===== config.mk =====
export PLATFORM = asap7
export DESIGN_NAME = tile_config_loader_flat
export DESIGN_NICKNAME = d
export VERILOG_FILES = /design/src/rtl/tile_config_loader_if.sv /design/src/rtl/tile_config_loader.sv /design/src/flat_wrapper.sv
export SDC_FILE = /design/constraint.sdc
export NUM_CORES = 2
export LEC_CHECK = 0
export BUFFER_PORTS_ARGS = -buffer_cell BUFx2_ASAP7_75t_R
export CELL_PAD_IN_SITES_DETAIL_PLACEMENT = 0
export CELL_PAD_IN_SITES_GLOBAL_PLACEMENT = 1
export CORE_MARGIN = 1.5
export CORE_UTILIZATION = 40
export CORNER = BC
export CTS_BUF_LIST = BUFx8_ASAP7_75t_R
export DETAILED_ROUTE_END_ITERATION = 7
export PLACE_DENSITY_LB_ADDON = 0.1
export SKIP_CTS_REPAIR_TIMING = 1
export SYNTH_ARGS = -nofsm -noshare
export SYNTH_HDL_FRONTEND = slang
export SYNTH_SLANG_ARGS = --single-unit

===== constraint.sdc =====
# times in ps, capacitances in fF
create_clock -name clock -period 210 [get_ports clock]
set_input_delay 21 -clock clock [delete_from_list [all_inputs] [get_ports clock]]
set_output_delay 21 -clock clock [all_outputs]
set_load 3 [all_outputs]

===== src/rtl/tile_config_loader_if.sv =====
// ---------------------------------------------------------------------------
// tile_config_loader_if
// Word-stream channel from the fabric bitstream fetcher to a tile loader.
//
// Signals:
//   word_valid  source -> loader  word_data holds a valid configuration word
//   word_data   source -> loader  configuration word, least significant first
//   word_ready  loader -> source  loader accepts a word this cycle
//
// Modports:
//   master  bitstream source side (drives valid/data, observes ready)
//   slave   loader side (observes valid/data, drives ready)
// ---------------------------------------------------------------------------
interface tile_config_loader_if #(
    parameter int WORD_WIDTH = 32
);
    logic                  word_valid;
    logic [WORD_WIDTH-1:0] word_data;
    logic                  word_ready;

    modport master (
        output word_valid,
        output word_data,
        input  word_ready
    );

    modport slave (
        input  word_valid,
        input  word_data,
        output word_ready
    );
endinterface


===== src/rtl/tile_config_loader.sv =====
// ---------------------------------------------------------------------------
// tile_config_loader
// Streams NUM_WORDS configuration words into a shadow register, commits the
// shadow atomically onto the tile configuration bus, holds the tile in reset
// for one settle cycle and then releases it.
//
// Ports:
//   clock        in   system clock, rising edge
//   reset        in   synchronous active-high reset
//   start        in   begin a frame load (honoured in IDLE or DONE only)
//   abort        in   abandon a load in progress (LOAD only)
//   word_if      slave word stream (word_valid / word_data / word_ready)
//   config_out   out  registered configuration bus to the tile
//   tile_nreset  out  active-low tile reset
//   busy         out  high in LOAD, COMMIT and SETTLE
//   done         out  high in DONE
//   word_count   out  words accepted in the current frame (saturating)
//
// All status outputs are registered: they are computed from the next state
// so that they line up with the state register on every edge.
// ---------------------------------------------------------------------------
module tile_config_loader #(
    parameter int CONFIG_WIDTH = 524,
    parameter int WORD_WIDTH   = 32,
    parameter int NUM_WORDS    = 17
) (
    input  logic                    clock,
    input  logic                    reset,
    input  logic                    start,
    input  logic                    abort,
    tile_config_loader_if.slave     word_if,
    output logic [CONFIG_WIDTH-1:0] config_out,
    output logic                    tile_nreset,
    output logic                    busy,
    output logic                    done,
    output logic [4:0]              word_count
);

    // Bits of the final word that land on the bus; the rest are discarded.
    localparam int        LAST_BITS = CONFIG_WIDTH - (NUM_WORDS - 1) * WORD_WIDTH;
    localparam logic [4:0] LAST_IDX = 5'(NUM_WORDS - 1);
    localparam logic [4:0] MAX_CNT  = 5'(NUM_WORDS);

    localparam logic [2:0] ST_IDLE   = 3'd0;
    localparam logic [2:0] ST_LOAD   = 3'd1;
    localparam logic [2:0] ST_COMMIT = 3'd2;
    localparam logic [2:0] ST_SETTLE = 3'd3;
    localparam logic [2:0] ST_DONE   = 3'd4;

    logic [2:0]              r_state;
    logic [CONFIG_WIDTH-1:0] r_shadow;
    logic [CONFIG_WIDTH-1:0] r_config;
    logic [4:0]              r_word_count;
    logic                    r_loaded;
    logic                    r_tile_nreset;
    logic                    r_word_ready;
    logic                    r_busy;
    logic                    r_done;

    logic [2:0]              w_next_state;
    logic                    w_accept;
    logic                    w_start_frame;

    // Next-state decode; abort beats word acceptance in LOAD, start beats abort elsewhere.
    always_comb begin
        w_next_state  = r_state;
        w_accept      = 1'b0;
        w_start_frame = 1'b0;
        case (r_state)
            ST_IDLE, ST_DONE: begin
                if (start) begin
                    w_next_state  = ST_LOAD;
                    w_start_frame = 1'b1;
                end else begin
                    w_next_state  = r_state;
                end
            end
            ST_LOAD: begin
                if (abort) begin
                    w_next_state = ST_IDLE;
                end else if (word_if.word_valid) begin
                    w_accept = 1'b1;
                    if (r_word_count == LAST_IDX) begin
                        w_next_state = ST_COMMIT;
                    end else begin
                        w_next_state = ST_LOAD;
                    end
                end else begin
                    w_next_state = ST_LOAD;
                end
            end
            ST_COMMIT: begin
                w_next_state = ST_SETTLE;
            end
            ST_SETTLE: begin
                w_next_state = ST_DONE;
            end
            default: begin
                w_next_state = ST_IDLE;
            end
        endcase
    end

    // State register and registered status outputs derived from the next state.
    always_ff @(posedge clock) begin
        if (reset) begin
            r_state       <= ST_IDLE;
            r_word_ready  <= 1'b0;
            r_busy        <= 1'b0;
            r_done        <= 1'b0;
            r_tile_nreset <= 1'b0;
        end else begin
            r_state       <= w_next_state;
            r_word_ready  <= (w_next_state == ST_LOAD);
            r_busy        <= (w_next_state == ST_LOAD) ||
                             (w_next_state == ST_COMMIT) ||
                             (w_next_state == ST_SETTLE);
            r_done        <= (w_next_state == ST_DONE);
            // In IDLE the tile runs only if a full frame was ever committed.
            if (w_next_state == ST_IDLE) begin
                r_tile_nreset <= r_loaded;
            end else begin
                r_tile_nreset <= (w_next_state == ST_DONE);
            end
        end
    end

    // Shadow register fill and saturating word counter.
    always_ff @(posedge clock) begin
        if (reset) begin
            r_shadow     <= {CONFIG_WIDTH{1'b0}};
            r_word_count <= 5'd0;
        end else if (w_start_frame) begin
            r_shadow     <= {CONFIG_WIDTH{1'b0}};
            r_word_count <= 5'd0;
        end else if (w_accept) begin
            for (int i = 0; i < NUM_WORDS - 1; i++) begin
                if (r_word_count == 5'(i)) begin
                    r_shadow[i*WORD_WIDTH +: WORD_WIDTH] <= word_if.word_data;
                end
            end
            // Final word is partial: only its low LAST_BITS fit on the bus.
            if (r_word_count == LAST_IDX) begin
                r_shadow[CONFIG_WIDTH-1 -: LAST_BITS] <= word_if.word_data[LAST_BITS-1:0];
            end
            if (r_word_count < MAX_CNT) begin
                r_word_count <= r_word_count + 5'd1;
            end else begin
                r_word_count <= r_word_count;
            end
        end else begin
            r_shadow     <= r_shadow;
            r_word_count <= r_word_count;
        end
    end

    // Atomic commit of the shadow onto the tile configuration bus.
    always_ff @(posedge clock) begin
        if (reset) begin
            r_config <= {CONFIG_WIDTH{1'b0}};
            r_loaded <= 1'b0;
        end else if (r_state == ST_COMMIT) begin
            r_config <= r_shadow;
            r_loaded <= 1'b1;
        end else begin
            r_config <= r_config;
            r_loaded <= r_loaded;
        end
    end

    assign word_if.word_ready = r_word_ready;
    assign config_out         = r_config;
    assign tile_nreset        = r_tile_nreset;
    assign busy               = r_busy;
    assign done               = r_done;
    assign word_count         = r_word_count;

endmodule


===== src/flat_wrapper.sv =====
// flat-port wrapper written by rule: the top's interface ports become plain ports
module tile_config_loader_flat 
#(
    parameter int CONFIG_WIDTH = 524,
    parameter int WORD_WIDTH   = 32,
    parameter int NUM_WORDS    = 17
)
  (clock, reset, start, abort, config_out, tile_nreset, busy, done, word_count, word_if_word_valid, word_if_word_data, word_if_word_ready);
  tile_config_loader_if #(.WORD_WIDTH(WORD_WIDTH)) word_if_i ();
  input  logic clock;
  input  logic reset;
  input  logic start;
  input  logic abort;
  output logic [CONFIG_WIDTH-1:0] config_out;
  output logic tile_nreset;
  output logic busy;
  output logic done;
  output logic [4:0] word_count;
  input wire logic [$bits(word_if_i.word_valid)-1:0] word_if_word_valid;
  input wire logic [$bits(word_if_i.word_data)-1:0] word_if_word_data;
  output wire logic [$bits(word_if_i.word_ready)-1:0] word_if_word_ready;
  assign word_if_i.word_valid = word_if_word_valid;
  assign word_if_i.word_data = word_if_word_data;
  assign word_if_word_ready = word_if_i.word_ready;
  tile_config_loader #(.CONFIG_WIDTH(CONFIG_WIDTH), .WORD_WIDTH(WORD_WIDTH), .NUM_WORDS(NUM_WORDS)) u_core (.clock(clock), .reset(reset), .start(start), .abort(abort), .word_if(word_if_i), .config_out(config_out), .tile_nreset(tile_nreset), .busy(busy), .done(done), .word_count(word_count));
endmodule

==> flow_summary_export.csv <==
group,metric,value,unit
cts,clk_pin_slew,11,ps
setup_path,crit_path_max_incr_delay,47,ps
floorplanning,core,0.00154,sq mm
global_route,grtUsageTotal,11.8,%
synth,yosysWarnings,1,
setup_path,cp-end-kind,"flop",
setup_path,critPathTopFamily,"simple AND/OR/NAND/NOR gates",
setup_path,critPathMaxFanout,32,
sta,setup_viol,43,
synth,synth_flop_cell,"DFFHQNx1",
hold_path,min_path_type,"primary input to flop",
global_route,grt_pass1_vias,36500,
power_and_ir_drop,p_leak,472,nW
placement,dpl_worst_slack,2.66,ps
sta,timing.fmax,4.61,GHz
finish,layout-drive-gt1-share,36.4,%
cts,cts_tree,"built",
cts,cts_num_sinks,1060,
synth,synth.distinct_cells,27,
setup_path,startpoint_type,"flop",
floorplanning,io_pins,570,
setup_path,crit_buf_inv,2,
power_and_ir_drop,power.density,20400,mW/mm^2
sta,worst_pin_slew,110,ps
synth,synth_top_area_share,49.7,%
finish,layout_common_cells,"1059 x DFFHQNx1, 627 x BUFx2, 618 x INVx1, 539 x OA211x2, 533 x NAND2x1",
drt,vias,43100,
cts,cts_buffers,131,
sta,slew_viol_final,0,
floorplanning,dieArea,0.00180,sq mm
finish,final_common_cell,"DFFHQNx1",
placement,dp_hpwl,12.8,mm
sta,max-slew-margin-rel,65.7,%
finish,nNetsFinal,4803,
setup_path,r2r_cells,6,
floorplanning,fp.dieH,42.4,microns
floorplanning,row_count,145,
drt,drt_pass1_iterations,4,
global_route,grt_max_degree,99,
synth,syn-num-nets,4181,
setup_path,worstPathRequired,282,ps
run_status,violations,"setup timing",
sta,clock-skew-final,5.80,ps
synth,synth_top_cell_by_area,"DFFHQNx1",
run,cap_violations,0,
hold_path,hold_end,"u_core.tile_nreset$_SDFF_PP0_",
setup_path,arrival,289,ps
global_route,grt-ovfl-total,0,
hold_path,worstHoldStart,"reset",
cts,h-tree-depth,4,
drt,via_per_inst,8.27,
drt,post_drt_wl_per_cell,3.56,microns
synth,yosysSeqAreaShare,49.7,%
finish,stdcell_count,5219,
synth,syn_area_per_cell,0.150,sq um
global_route,grt_pass1_wl,25.7,mm
finish,areaGrowthSynthToFinish,15.1,%
setup_path,critical_path_class,"flop to flop",
sta,hold_viol_final,0,
run_status,outcome,"complete, but fails checks",
floorplanning,die_x,42.4,microns
sta,finalCritPeriodShare,103,%
finish,antennaDiodeCount,0,
setup_path,r2r_start,"u_core.word_count[4]$_SDFFE_PP0P_",
power_and_ir_drop,peakVddDrop,6.23,mV
synth,synthesis.area,622,sq um
drt,final_antenna_net_count,0,
hold_path,hold_depth,6,
synth,synth-async-reset-ratio,0,%
drt,routed_wl,18.6,mm
sta,rsz0062_at_grt,"yes",
placement,gp_congestion,0.569,
sta,tns,-75.3,ps
setup_path,critical-path-slowest-cell,"DFFHQNx1",
drt,route.detailed.drc,0,
cts,clock_latency,81,ps
synth,ys_ff_latch,1060,
floorplanning,initial_core_util,40.3,%
synth,syn_inst,4144,
placement,dp_cells,4907,
sta,setup_ws,-7.09,ps
cts,root_buffer,"BUFx8",
setup_path,crit_chain,"NAND2x1 -> OR5x1 -> BUFx6f -> NOR2x2 -> BUFx24 -> AOI221x1",
drt,drt_iter0_drc,1054,
placement,portBuffers,569,
cts,cts_buffer_depth,3,
setup_path,r2r_end,"u_core.r_shadow[199]$_SDFFE_PP0P_",
synth,synth.area.top_cells,"DFFHQNx1 50%, OA211x2 10%, AOI221x1 8.4%, NAND2x1 7.5%, AOI211x1 7.2%",
setup_path,r2r_setup_slack,-7,ps
sta,layout_min_cycle_time,217,ps
==> where the power goes <==
part | switching [mW] | internal (mW) | leakage, nW
registers | 0.00591 | 7.63 | 175
clock network | 2.87 | 3.57 | 26.4
logic | 0.389 | 0.156 | 271
==> synth_stat cells (3+ instances only) <==
cell	n
AOI211x1	256
OR3x1	11
BUFx4f	12
AOI21x1	5
BUFx12f	9
OR4x1	6
AND4x1	258
BUFx3	24
NOR2x1	6
INVx1	580
AOI221x1	256
NAND2x1	536
AND5x1	3
OA211x2	539
AND3x1	70
AO21x1	14
BUFx2	410
DFFHQNx1	1060
BUFx6f	6
AND2x2	73
==> metrics by stage <==
stage / util (%) / cell area, sq um / hold slack (ps) / power (mW)
6_report: 46.4 / 716 / 6.57 / 14.6
5_1_grt: 46.4 / 716 / 0.473 / 14.9
4_1_cts: 45.7 / 706 / -54.8 / 14.7
3_5_place_dp: 43.7 / 674 / 35.9 / 8.39
3_3_place_gp: 43.7 / 674 / 35.6 / 8.39
2_1_floorplan: - / 622 / 31.1 / 8.20
==> state kept, by name, indices dropped and copies added (netlist names) <==
register / count
u_core.r_state: 2
u_core.word_count: 5
u_core.word_if.word_ready: 1
u_core.r_shadow: 524
u_core.busy: 1
u_core.done: 1
u_core.tile_nreset: 1
u_core.config_out: 524
u_core.r_loaded: 1
==> final cells by class <==
| class | instances | area, sq um |
|---|---|---|
| fillers | 7709 | 827 |
| flip-flops and latches | 1060 | 309 |
| multi-input cells | 2041 | 252 |
| repair buffers | 950 | 87.1 |
| clock buffers | 163 | 28.5 |
| inverters | 582 | 25.6 |
| well taps | 363 | 10.6 |
| clock inverters | 60 | 3.19 |
==> worst max path at each step <==
stage | startpoint | to | slack [ps] | depth (start not counted)
6_report | u_core.word_count[4]$_SDFFE_PP0P_ | u_core.r_shadow[199]$_SDFFE_PP0P_ | -7 | 6
5_1_grt | u_core.word_count[3]$_SDFFE_PP0P_ | word_count[3] | -11 | 4
4_1_cts | u_core.word_count[3]$_SDFFE_PP0P_ | word_count[3] | -47 | 4
3_5_place_dp | u_core.word_count[4]$_SDFFE_PP0P_ | u_core.r_shadow[202]$_SDFFE_PP0P_ | 3 | 6
3_3_place_gp | u_core.word_count[4]$_SDFFE_PP0P_ | u_core.r_shadow[200]$_SDFFE_PP0P_ | 1 | 6
2_1_floorplan | u_core.r_state[1]$_SDFF_PP0_ | u_core.config_out[422]$_SDFFE_PP0P_ | 2 | 7
==> per-layer routing <==
metal  wire length, microns  track usage, %  vias up
M5                      546            2.66        2
M3                     8780            22.9     2266
M1                        -               -    15700
M6                        0               0        0
M4                     1510            3.84      548
M7                        0               0        -
M2                     7750            28.4    24600
==> worst min-delay path, cell delays in order <==
cell	delay, ps
BUFx2	11
BUFx2	14
BUFx2	13
BUFx2	16
NOR3x1	8
BUFx2	13
==> cells by family (layout without fill, tap and decap cells) <==
logic type	count (synthesis)	in the layout	share of synthesized area, %
buf+inv	1043	1755	9.99
flops	1060	1060	49.7
compound gates	1072	1072	26.0
simple gates	969	969	14.3
(Power assumes the default switching activity.)
